<file path="config.mk">
export PLATFORM = ihp-sg13g2
export DESIGN_NAME = sec_tick_timer
export DESIGN_NICKNAME = d
export VERILOG_FILES = /design/src/rtl/sec_timer_pkg.sv /design/src/rtl/bcd_to_7seg.sv /design/src/rtl/sec_tick_timer.sv
export SDC_FILE = /design/constraint.sdc
export NUM_CORES = 1
export LEC_CHECK = 0
export BUFFER_PORTS_ARGS = -buffer_cell sg13g2_buf_2
export CORE_MARGIN = 20
export CORE_UTILIZATION = 44
export DETAILED_ROUTE_END_ITERATION = 10
export PLACE_DENSITY = 0.67
export SLEW_MARGIN = 20
export SYNTH_ARGS = -nofsm -noshare
export SYNTH_HDL_FRONTEND = slang
export SYNTH_HIERARCHICAL = 1
export SYNTH_SLANG_ARGS = --single-unit
</file>
<file path="constraint.sdc">
create_clock -name CLOCK -period 1.5 [get_ports CLOCK]
set_input_delay 0 -clock CLOCK [delete_from_list [all_inputs] [get_ports CLOCK]]
set_output_delay 0 -clock CLOCK [all_outputs]
set_load 0.05 [all_outputs]
</file>
<file path="src/rtl/sec_timer_pkg.sv">
// Shared types and constants for the seconds timer: FSM states, blank segment
// pattern and the hex-to-7-segment lookup table (active-low, gfedcba order).
package sec_timer_pkg;

    typedef enum logic [1:0] {IDLE, RUN, PAUSE, DONE} tmr_state_t;

    localparam logic [6:0] SEG_BLANK = 7'h7F;

    localparam logic [6:0] SEG_TABLE [16] = '{
        7'h40, 7'h79, 7'h24, 7'h30, 7'h19, 7'h12, 7'h02, 7'h78,
        7'h00, 7'h10, 7'h08, 7'h03, 7'h46, 7'h21, 7'h06, 7'h0E
    };

    function automatic logic [6:0] seg_lookup(input logic [3:0] digit);
        return SEG_TABLE[digit];
    endfunction

endpackage

</file>
<file path="src/rtl/bcd_to_7seg.sv">
// Combinational 4-bit digit to active-low 7-segment (gfedcba) decoder.
module bcd_to_7seg
    import sec_timer_pkg::*;
(
    input  logic [3:0] bcd,
    output logic [6:0] seg
);

    assign seg = seg_lookup(bcd);

endmodule

</file>
<file path="src/rtl/sec_tick_timer.sv">
// Seconds counter driven by a 1 Hz enable pulse, with start/pause/clear control,
// binary and BCD outputs. Define SEVEN_SEG_EN to add registered hex0/hex1 outputs.
module sec_tick_timer
    import sec_timer_pkg::*;
#(
    parameter int MAX_SEC = 59,
    parameter int SEC_W   = 7
) (
    input  logic             CLOCK,
    input  logic             clr,
    input  logic             tick,
    input  logic             start,
    input  logic             pause,
    input  logic             sclr,
    input  logic [SEC_W-1:0] limit,
    output logic [SEC_W-1:0] sec,
    output logic [3:0]       ones,
    output logic [3:0]       tens,
    output logic             running,
    output logic             done,
    output tmr_state_t       state
`ifdef SEVEN_SEG_EN
    ,
    output logic [6:0]       hex0,
    output logic [6:0]       hex1
`endif
);

    localparam logic [SEC_W-1:0] MAX_V = SEC_W'(MAX_SEC);

    tmr_state_t       state_q, state_n;
    logic [SEC_W-1:0] sec_q, sec_n;
    logic [SEC_W-1:0] lim_q, lim_n;
    logic [SEC_W-1:0] sec_inc;
    logic [3:0]       ones_q, ones_n;
    logic [3:0]       tens_q, tens_n;
    logic             running_q, done_q;

    assign sec_inc = sec_q + 1'b1;

    always_ff @(posedge CLOCK or posedge clr) begin
        if (clr) begin
            state_q   <= IDLE;
            sec_q     <= '0;
            ones_q    <= '0;
            tens_q    <= '0;
            lim_q     <= MAX_V;
            running_q <= 1'b0;
            done_q    <= 1'b0;
        end else begin
            state_q   <= state_n;
            sec_q     <= sec_n;
            ones_q    <= ones_n;
            tens_q    <= tens_n;
            lim_q     <= lim_n;
            running_q <= (state_n == RUN);
            done_q    <= (state_n == DONE);
        end
    end

    // Priority: sclr > pause > start > tick. A start from IDLE/DONE swallows a
    // coincident tick because the counts are zeroed on that edge.
    always_comb begin
        state_n = state_q;
        sec_n   = sec_q;
        ones_n  = ones_q;
        tens_n  = tens_q;
        lim_n   = lim_q;
        if (sclr) begin
            state_n = IDLE;
            sec_n   = '0;
            ones_n  = '0;
            tens_n  = '0;
        end else begin
            case (state_q)
                IDLE, DONE: begin
                    if (start) begin
                        state_n = RUN;
                        sec_n   = '0;
                        ones_n  = '0;
                        tens_n  = '0;
                        lim_n   = (limit == '0 || limit > MAX_V) ? MAX_V : limit;
                    end
                end
                RUN: begin
                    if (pause) begin
                        state_n = PAUSE;
                    end else if (tick) begin
                        sec_n = sec_inc;
                        if (ones_q == 4'd9) begin
                            ones_n = 4'd0;
                            tens_n = tens_q + 4'd1;
                        end else begin
                            ones_n = ones_q + 4'd1;
                        end
                        if (sec_inc == lim_q) begin
                            state_n = DONE;
                        end
                    end
                end
                PAUSE: begin
                    if (start) begin
                        state_n = RUN;
                    end
                end
                default: state_n = IDLE;
            endcase
        end
    end

    assign sec     = sec_q;
    assign ones    = ones_q;
    assign tens    = tens_q;
    assign running = running_q;
    assign done    = done_q;
    assign state   = state_q;

`ifdef SEVEN_SEG_EN
    logic [6:0] seg0, seg1;
    logic [6:0] hex0_q, hex1_q;

    bcd_to_7seg u_seg0 (.bcd(ones_q), .seg(seg0));
    bcd_to_7seg u_seg1 (.bcd(tens_q), .seg(seg1));

    // Registered decode: segments trail the BCD digits by one cycle.
    always_ff @(posedge CLOCK or posedge clr) begin
        if (clr) begin
            hex0_q <= SEG_BLANK;
            hex1_q <= SEG_BLANK;
        end else begin
            hex0_q <= seg0;
            hex1_q <= seg1;
        end
    end

    assign hex0 = hex0_q;
    assign hex1 = hex1_q;
`endif

endmodule

</file>
==> flow_metrics.py, run 1 <==
metrics = {
    "grt": {
        "gr-total-overflow": 0,
        "grt_first_pass_wirelength_mm": 7.99,
        "grt_start_max_net_pins": 9,
        "grt_pass1_vias": 1298,
        "antenna_found_initial": 0,
        "grt_usage": 0.0522,
    },
    "pwr": {
        "seqPwrFrac": 0.689,
        "power.internal_mw": 1.14,
        "ir_worst_vdd_v": 0.00260,
        "clockPowerShare": 0.197,
        "switching_share": 0.188,
        "report.power.total_mw": 1.40,
        "power_density_nw_per_um2": 457,
        "leakagePower_nw": 167,
        "p_comb_frac": 0.114,
        "power_switching_mw": 0.263,
    },
    "sta": {
        "hold_violations": 0,
        "tns_ns": 0,
        "rsz0062_at_grt": "false",
        "setup_slack_ns": 0.214,
        "slew_headroom": 0.851,
        "period_share": 0.857,
        "fmax_ghz": 0.778,
        "period_needed_ns": 1.29,
        "setup_viol": 0,
        "slew_violations": 0,
        "finalClockSkew_ns": 0.00302,
        "tightest_slew_ns": 0.374,
        "drv_fanout": 0,
    },
    "finish": {
        "final_cell_mix": "buf_2, o21ai_1, dfrbpq_1",
        "area_growth_pct": 17.7,
        "final_net_count": 226,
        "antenna_cells": 0,
        "fin_cells": 214,
        "final_common_cell": "buf_2",
        "drive_gt1_frac": 0.178,
        "final_area_um2": 3080,
    },
    "clock_network": {
        "clock_sinks": 25,
        "clockBufferDepth": 2,
        "clockRootBuffer": "buf_4",
        "htree_levels": 2,
        "numCtsBuffers": 5,
        "ctsResizeCount": 0,
        "path_clk_slew_ns": 0.05,
        "clk_latency_ns": 0.19,
        "cts_tree": "built",
    },
    "logic_synthesis": {
        "avgSynthCellArea_um2": 15.8,
        "syn-cell-area_um2": 2610,
        "synth-warning-count": 3,
        "yosysSeqAreaShare": 0.469,
        "synthFlopType": "dfrbpq_1",
        "syn_inst": 165,
        "syn_nets": 178,
        "ys_ff_latch": 25,
        "synth_cell_types": 28,
    },
    "setup_path": {
        "path_class": "register to register",
        "cpMostUsedCell": "a21o_1",
        "cp-end-kind": "register",
        "cp.required_ns": 1.58,
        "critPathTopFamily": "compound AO/OA/AOI/OAI gates",
        "path_cells": "nand2_1 > o21ai_1 > a221oi_1 > buf_1 > a21o_1 > a21o_1",
        "max_stage_delay_ns": 0.35,
        "critical_path.max_fanout": 8,
        "cp_num_buf_inv": 1,
        "critPathSlowestCell": "a221oi_1",
        "crit_path_start_kind": "register",
        "cp.arrival_ns": 1.36,
    },
    "detailed_routing": {
        "drt-metal2-wl_mm": 2.91,
        "drt_pass1_iterations": 4,
        "drc": 0,
        "vias": 1284,
        "wl_metal3_mm": 2.06,
        "drt_wl_total_mm": 5.05,
        "drtIter0Drc": 90,
        "wl_per_cell_um": 23.6,
        "vias_per_cell": 6.00,
        "wl_metal4_um": 75,
        "ant_nets": 0,
    },
    "die": {
        "taps": 0,
        "die_area_um2": 13700,
        "die_y_um": 117,
        "die_w_um": 117,
        "start_util": 0.474,
        "core_area_um2": 5520,
        "placementRows": 19,
        "ioPinCount": 32,
    },
    "placed_design": {
        "place.gp.congestion": 0.511,
        "port_buffers": 31,
        "place_inst": 200,
        "dpl_cell_area_um2": 2890,
        "pre_cts_ws_ns": 0.215,
        "dp_hpwl_mm": 3.97,
    },
    "run_status": {
        "outcome": "completed",
    },
    "min_path": {
        "hp-class": "input port to register",
    },
    "run": {
        "maxCapViolCount": 0,
    },
}
[layout make-up]
class	instances	area, µm²
timing repair buffer	48	459
inverter	6	32.7
sequential	25	1220
clock buffer	5	72.6
clock inverter	3	16.3
fill	314	2440
multi-input combinational	127	1270
[sequential cells by signal (all words and copies together) (netlist names)]
name,count
done,1
lim_q,6
tens,4
state,2
running,1
ones,4
sec,7
[power by group through the flow]
stage	Clock (mW)	Sequential (mW)	Combinational [mW]
CTS	0.283	0.968	0.160
global placement	0	0.980	0.148
global route	0.307	0.970	0.176
finish	0.276	0.968	0.160
floorplan	0	0.996	0.0846
detailed placement	0	0.981	0.150
[logic make-up after synthesis]
logic type | after synthesis | synth area share
XOR/XNOR | 11 | 0.0611
flip-flops | 25 | 0.469
AND/OR/NAND/NOR | 72 | 0.260
buffers and inverters | 13 | 0.0451
AO/OA/AOI/OAI | 43 | 0.158
multiplexers | 1 | 0.00694
[worst register-to-register path, stage delays in order (launching register included)]
cell      delay [ns]
dfrbpq_1        0.24
nand2_1         0.06
o21ai_1         0.05
a221oi_1        0.35
buf_1           0.24
a21o_1          0.12
a21o_1          0.10
[synthesized netlist by cell type, drive strengths merged, types with 3 or more instances]
master / instances / share of area
o21ai: 29 / 0.10
dfrbpq: 25 / 0.47
nand2: 19 / 0.056
nor2: 10 / 0.028
a21oi: 8 / 0.028
xnor2: 8 / 0.044
buf: 7 / 0.033
or3: 7 / 0.034
inv: 6 / 0.013
and2: 5 / 0.017
nand2b: 5 / 0.017
nand3: 5 / 0.017
a21o: 4 / 0.019
nand3b: 4 / 0.019
nand4: 4 / 0.017
nor3: 3 / 0.010
or4: 3 / 0.017
xor2: 3 / 0.017
[what timing repair did]
item | in CTS | in global routing
hold buffers | 6 | 0
setup buffers | 0 | 0
endpoints found under the hold margin | 6 | 0
[metal layers]
layer | global-route usage | part of all wire
Metal4 | 0 | 0.015
Metal5 | 0 | 0
Metal2 | 0.140 | 0.58
Metal3 | 0.0771 | 0.41
[final timing paths]
check	start	endpoint	slack, ns	cells past startpoint
setup / recovery	state[1]	sec[5]	0.21	6
hold / removal	pause	state[0]	0.04	3
setup reg to reg	state[1]	sec[5]	0.21	6
hold reg to reg	lim_q[5]	lim_q[5]	0.30	2
max in group asynchronous	clr	sec[0]	1.06	3
min in group asynchronous	clr	running	0.15	2
[per-stage QoR]
step	utilization	hold WS, ns
floorplan	-	0.0814
global placement	0.524	0.152
detailed placement	0.524	0.153
CTS	0.558	0.0356
global route	0.558	0.0487
finish	0.558	0.0428
Note: power is estimated with default switching activity, not from simulation.
==> run 2, diff against run 1 <==
--- a/config.mk
+++ b/config.mk
@@ -6,10 +6,12 @@
 export NUM_CORES = 1
 export LEC_CHECK = 0
 export BUFFER_PORTS_ARGS = -buffer_cell sg13g2_buf_2
+export CELL_PAD_IN_SITES_DETAIL_PLACEMENT = 1
+export CELL_PAD_IN_SITES_GLOBAL_PLACEMENT = 1
 export CORE_MARGIN = 20
-export CORE_UTILIZATION = 44
+export CORE_UTILIZATION = 43
 export DETAILED_ROUTE_END_ITERATION = 10
-export PLACE_DENSITY = 0.67
+export PLACE_DENSITY = 0.81
 export SLEW_MARGIN = 20
 export SYNTH_ARGS = -nofsm -noshare
 export SYNTH_HDL_FRONTEND = slang
==> run 2 against run 1 <==
  * Via count increased by 7.7%
  * Non-clock buffer count down 1
  * Worst hold slack improved by 0.023 ns
  * Sequential cell count did not move
  * Fmax decreased by 0.68%
  * Core utilization shrank 0.79 points
  * Clock power barely moved
  * Final area is 0.18% lower
  * Clock skew barely moved
  * Critical endpoint is now sec[6]
==> flow_metrics.py, run 2 (same netlist as run 1, synthesis figures left out) <==
metrics = {
    "grt": {
        "gr-total-overflow": 0,
        "grt_start_max_net_pins": 9,
        "antenna_found_initial": 0,
        "grt_usage": 0.0594,
        "grt_first_pass_wirelength_mm": 9.09,
        "grt_pass1_vias": 1369,
    },
    "detailed_routing": {
        "drt_pass1_iterations": 4,
        "drc": 0,
        "wl_per_cell_um": 27.0,
        "vias_per_cell": 6.49,
        "drtIter0Drc": 98,
        "ant_nets": 0,
        "vias": 1383,
        "wl_metal3_mm": 2.19,
        "wl_metal4_um": 219,
        "drt_wl_total_mm": 5.75,
        "drt-metal2-wl_mm": 3.35,
    },
    "min_path": {
        "hp-class": "input port to register",
        "holdPathStages": 3,
    },
    "finish": {
        "final_cell_mix": "buf_2, o21ai_1, dfrbpq_1",
        "antenna_cells": 0,
        "final_common_cell": "buf_2",
        "final_net_count": 225,
        "final_area_um2": 3070,
        "drive_gt1_frac": 0.183,
        "largest_reg_flops": 7,
        "area_growth_pct": 17.5,
    },
    "sta": {
        "drv_fanout": 0,
        "fmax_ghz": 0.773,
        "rsz0062_at_grt": "false",
        "slew_violations": 0,
        "slew_headroom": 0.858,
        "tightest_slew_ns": 0.356,
        "setup_viol": 0,
        "period_share": 0.863,
        "hold_violations": 0,
        "tns_ns": 0,
        "period_needed_ns": 1.29,
        "finalClockSkew_ns": 0.00289,
    },
    "die": {
        "die_area_um2": 13900,
        "die_y_um": 118,
        "start_util": 0.468,
        "core_area_um2": 5580,
        "placementRows": 19,
        "ioPinCount": 32,
        "taps": 0,
        "die_w_um": 118,
    },
    "run_status": {
        "outcome": "completed",
    },
    "setup_path": {
        "reg2reg_depth": 4,
        "path_class": "register to register",
        "cp.arrival_ns": 1.38,
        "critical_path.max_fanout": 7,
        "cp.required_ns": 1.58,
        "cp-end-kind": "register",
        "crit_path_start_kind": "register",
    },
    "clock_network": {
        "cts_setup_buffers": 0,
        "clockBufferDepth": 2,
        "cts_tree": "built",
        "ctsResizeCount": 0,
        "clockRootBuffer": "buf_4",
        "clock_sinks": 25,
        "clk_latency_ns": 0.20,
        "htree_levels": 2,
        "postCtsHoldBufs": 6,
        "numCtsBuffers": 5,
        "path_clk_slew_ns": 0.05,
    },
    "pwr": {
        "leakagePower_nw": 147,
        "power_density_nw_per_um2": 459,
        "ir_worst_vdd_v": 0.00188,
    },
    "placed_design": {
        "dpl_cell_area_um2": 2880,
        "port_buffers": 31,
        "place.gp.congestion": 0.483,
        "dp_hpwl_mm": 4.47,
    },
    "run": {
        "maxCapViolCount": 0,
    },
}
## run 2: final timing paths
| path | start | end | slack [ns] |
|---|---|---|---|
| max | state[0] | sec[6] | 0.21 |
| min | pause | state[0] | 0.07 |
| max reg2reg | state[0] | sec[6] | 0.21 |
| min reg2reg | lim_q[5] | lim_q[5] | 0.30 |
| max in group asynchronous | clr | state[1] | 1.08 |
| min in group asynchronous | clr | sec[4] | 0.13 |
## run 2: layer usage
layer / vias to the layer above / GRT usage / share of wire
Metal4: 0 / 0 / 0.038
Metal5: - / 0 / 0
Metal3: 42 / 0.0806 / 0.38
Metal1: 695 / - / -
Metal2: 646 / 0.169 / 0.58
## run 2: per-stage QoR
step / utilization / hold slack (ns) / instances / setup slack [ns] / power, mW
after floorplan: - / 0.0814 / 165 / 0.182 / 1.08
after global placement: 0.516 / 0.151 / 199 / 0.241 / 1.12
after detailed placement: 0.516 / 0.156 / 199 / 0.207 / 1.13
after CTS: 0.550 / 0.0475 / 213 / 0.188 / 1.42
after global routing: 0.550 / 0.0614 / 213 / 0.0757 / 1.45
final: 0.550 / 0.0654 / 213 / 0.206 / 1.41
## run 2: final cells by class
type                    count  area [µm²]
repair buffers             47         454
clock buffers               5        72.6
clock inverters             3        16.3
fillers                   407        2510
inverters                   6        32.7
multi-input cells         127        1270
flip-flops and latches     25        1220
## run 2: worst max-delay path, stage by stage, from the launching register on
cell and delay [ns]:
dfrbpq_1 0.25, nor2b_1 0.27, nand3b_1 0.37, nor3_1 0.18
a21o_1 0.11
## run 2: where the power goes
part	internal, mW	switching, mW
registers	0.947	0.0207
logic	0.0646	0.0991
clock network	0.129	0.149
==> run 3, diff against run 2 <==
--- a/config.mk
+++ b/config.mk
@@ -9,11 +9,10 @@
 export CELL_PAD_IN_SITES_DETAIL_PLACEMENT = 1
 export CELL_PAD_IN_SITES_GLOBAL_PLACEMENT = 1
 export CORE_MARGIN = 20
-export CORE_UTILIZATION = 43
+export CORE_UTILIZATION = 41
 export DETAILED_ROUTE_END_ITERATION = 10
-export PLACE_DENSITY = 0.81
+export PLACE_DENSITY = 0.77
 export SLEW_MARGIN = 20
 export SYNTH_ARGS = -nofsm -noshare
 export SYNTH_HDL_FRONTEND = slang
-export SYNTH_HIERARCHICAL = 1
 export SYNTH_SLANG_ARGS = --single-unit
==> run 3 against run 2 <==
  * Area after synthesis unchanged
  * Clock power rose by 2%
  * Critical endpoint is now state[1]
  * Final area about the same
  * Largest cell class unchanged
  * Worst setup slack better by 0.023 ns
  * Register-to-register slack improved by 0.02 ns
  * Non-clock buffer count stayed put
  * Total power up 0.16%
  * Clock-buffer cell count is the same
  * Routed wire length decreased by 3.8%
  * Clock skew fell by 0.00053 ns
==> flow_metrics.py, run 3 <==
metrics = {
    "die": {
        "placementRows": 20,
        "die_w_um": 120,
        "taps": 0,
        "start_util": 0.436,
        "die_area_um2": 14400,
        "core_area_um2": 5990,
        "ioPinCount": 32,
        "die_y_um": 120,
    },
    "finish": {
        "antenna_cells": 0,
        "final_net_count": 225,
        "final_common_cell": "buf_2",
        "largest_reg_flops": 7,
        "multi_input_area_um2": 1270,
        "drive_gt1_frac": 0.178,
        "fin_util": 0.512,
        "register_area_um2": 1220,
        "final_cell_mix": "buf_2, o21ai_1, dfrbpq_1",
        "area_growth_pct": 17.4,
        "nFillCells": 428,
    },
    "logic_synthesis": {
        "synth-xor-area-share": 0.0611,
        "synth.top_cell.area_share": 0.469,
        "ys_ff_latch": 25,
        "avgSynthCellArea_um2": 15.8,
        "synth_comb_area_leader": "simple AND/OR/NAND/NOR gates",
        "synth_compound_area_frac": 0.158,
        "syn_nets": 178,
        "synth_most_common_cell": "o21ai_1",
        "syn_inst": 165,
        "synth_area_leaders": "dfrbpq_1, o21ai_1, nand2_1, xnor2_1, or3_1",
        "synth_common_cells": "o21ai_1, dfrbpq_1, nand2_1",
        "synthFlopType": "dfrbpq_1",
        "synth_cell_types": 28,
        "muxShareOfSynthArea": 0.00694,
        "yosysSeqAreaShare": 0.469,
        "yosysTopAreaCell": "dfrbpq_1",
        "syn-cell-area_um2": 2610,
        "synthSimpleGateAreaFrac": 0.260,
        "synth-warning-count": 1,
    },
    "pwr": {
        "switching_share": 0.192,
        "p_comb_frac": 0.115,
        "ir_worst_vdd_v": 0.00411,
        "report.power.total_mw": 1.41,
        "power.internal_mw": 1.14,
        "seqPwrFrac": 0.684,
        "leakagePower_nw": 173,
        "power_density_nw_per_um2": 460,
        "power_switching_mw": 0.272,
        "clockPowerShare": 0.201,
    },
    "setup_path": {
        "critPathSlowestCell": "dfrbpq_1",
        "critPathTopFamily": "simple AND/OR/NAND/NOR gates",
        "cp.depth": 5,
        "path_cells": "and4_1 > nand2_2 > xnor2_1 > or4_1 > o21ai_1",
        "cp_num_buf_inv": 0,
        "cp.required_ns": 1.57,
        "crit_path_start_kind": "register",
        "critical_path.max_fanout": 7,
        "max_stage_delay_ns": 0.27,
        "reg2reg_depth": 5,
        "cp.arrival_ns": 1.34,
        "cp-end-kind": "register",
        "path_class": "register to register",
    },
    "run_status": {
        "outcome": "completed",
    },
    "sta": {
        "tns_ns": 0,
        "setup_slack_ns": 0.229,
        "drv_fanout": 0,
        "slew_headroom": 0.845,
        "period_needed_ns": 1.27,
        "setup_viol": 0,
        "hold_violations": 0,
        "finalClockSkew_ns": 0.00236,
        "tightest_slew_ns": 0.387,
        "slew_violations": 0,
        "rsz0062_at_grt": "false",
        "fmax_ghz": 0.787,
        "period_share": 0.847,
    },
    "clock_network": {
        "path_clk_slew_ns": 0.05,
        "clockRootBuffer": "buf_4",
        "clockBufferDepth": 2,
        "htree_levels": 2,
        "cts_tree": "built",
        "numCtsBuffers": 5,
        "clock_sinks": 25,
        "ctsResizeCount": 0,
        "clk_latency_ns": 0.20,
    },
    "detailed_routing": {
        "drtIter0Drc": 47,
        "ant_nets": 0,
        "drt_wl_total_mm": 5.54,
        "drc": 0,
        "wl_per_cell_um": 26.0,
        "vias_per_cell": 6.18,
        "drt_pass1_iterations": 4,
        "vias": 1316,
    },
    "grt": {
        "grt_first_pass_wirelength_mm": 8.79,
        "grt_usage": 0.0565,
        "gr-total-overflow": 0,
        "antenna_found_initial": 0,
        "grt_pass1_vias": 1342,
        "grt_start_max_net_pins": 9,
    },
    "placed_design": {
        "pre_cts_ws_ns": 0.239,
        "port_buffers": 31,
        "dp_hpwl_mm": 4.33,
        "place.gp.congestion": 0.514,
    },
    "run": {
        "maxCapViolCount": 0,
    },
    "min_path": {
        "holdPathStages": 3,
        "hp-class": "input port to register",
    },
}
-- run 3: changes by cell type in the layout (fill, tap and decap cells not counted) --
cell   delta
buf_2     -1
buf_1     +1
-- run 3: kinds of logic (layout without fill, tap and decap cells) --
kind of cell	after synthesis	after routing
AND/OR/NAND/NOR	72	72
flip-flops	25	25
XOR/XNOR	11	11
multiplexers	1	1
AO/OA/AOI/OAI	43	43
buffers and inverters	13	61
-- run 3: power by group through the flow --
stage                     clock, mW  sequential, mW  combinational [mW]
after floorplan                   0           0.996              0.0846
after global placement            0           0.979               0.146
after detailed placement          0           0.980               0.153
after CTS                     0.300           0.966               0.163
after global routing          0.331           0.967               0.179
final                         0.284           0.966               0.162
-- run 3: layout make-up --
cell class,count,share of cell area
Multi-Input combinational cell,127,0.414
Sequential cell,25,0.399
Timing Repair Buffer,47,0.147
Clock buffer,5,0.0237
Inverter,6,0.0106
Clock inverter,3,0.00532
-- run 3: worst paths after layout --
path | startpoint | to | slack (ns)
max in group asynchronous | clr | tens[3] | 1.07
min reg2reg | lim_q[5] | lim_q[5] | 0.30
min | start | running | 0.05
max reg2reg | sec[1] | state[1] | 0.23
max | sec[1] | state[1] | 0.23
min in group asynchronous | clr | sec[1] | 0.14
-- run 3: repair_timing --
action,in CTS,in global routing
hold endpoints to repair,6,0
setup buffers,0,0
hold buffers,6,0
-- run 3: per-stage QoR --
step	cells	area [µm²]	hold slack [ns]
2_1_floorplan	165	2610	0.0814
3_3_place_gp	199	2880	0.154
3_5_place_dp	199	2880	0.157
4_1_cts	213	3070	0.0352
5_1_grt	213	3070	0.0439
6_report	213	3070	0.0460
-- run 3: metal layers --
layer	global-route usage	vias up	wire length, µm
Metal4	0	0	115
Metal3	0.0739	26	2080
Metal5	0	-	0
Metal2	0.164	594	3340
Metal1	-	696	-
-- run 3: worst register-to-register path: stages (launching register included) --
cell and delay (ns):
dfrbpq_1 0.27, and4_1 0.27, nand2_2 0.11, xnor2_1 0.13, or4_1 0.25, o21ai_1 0.12
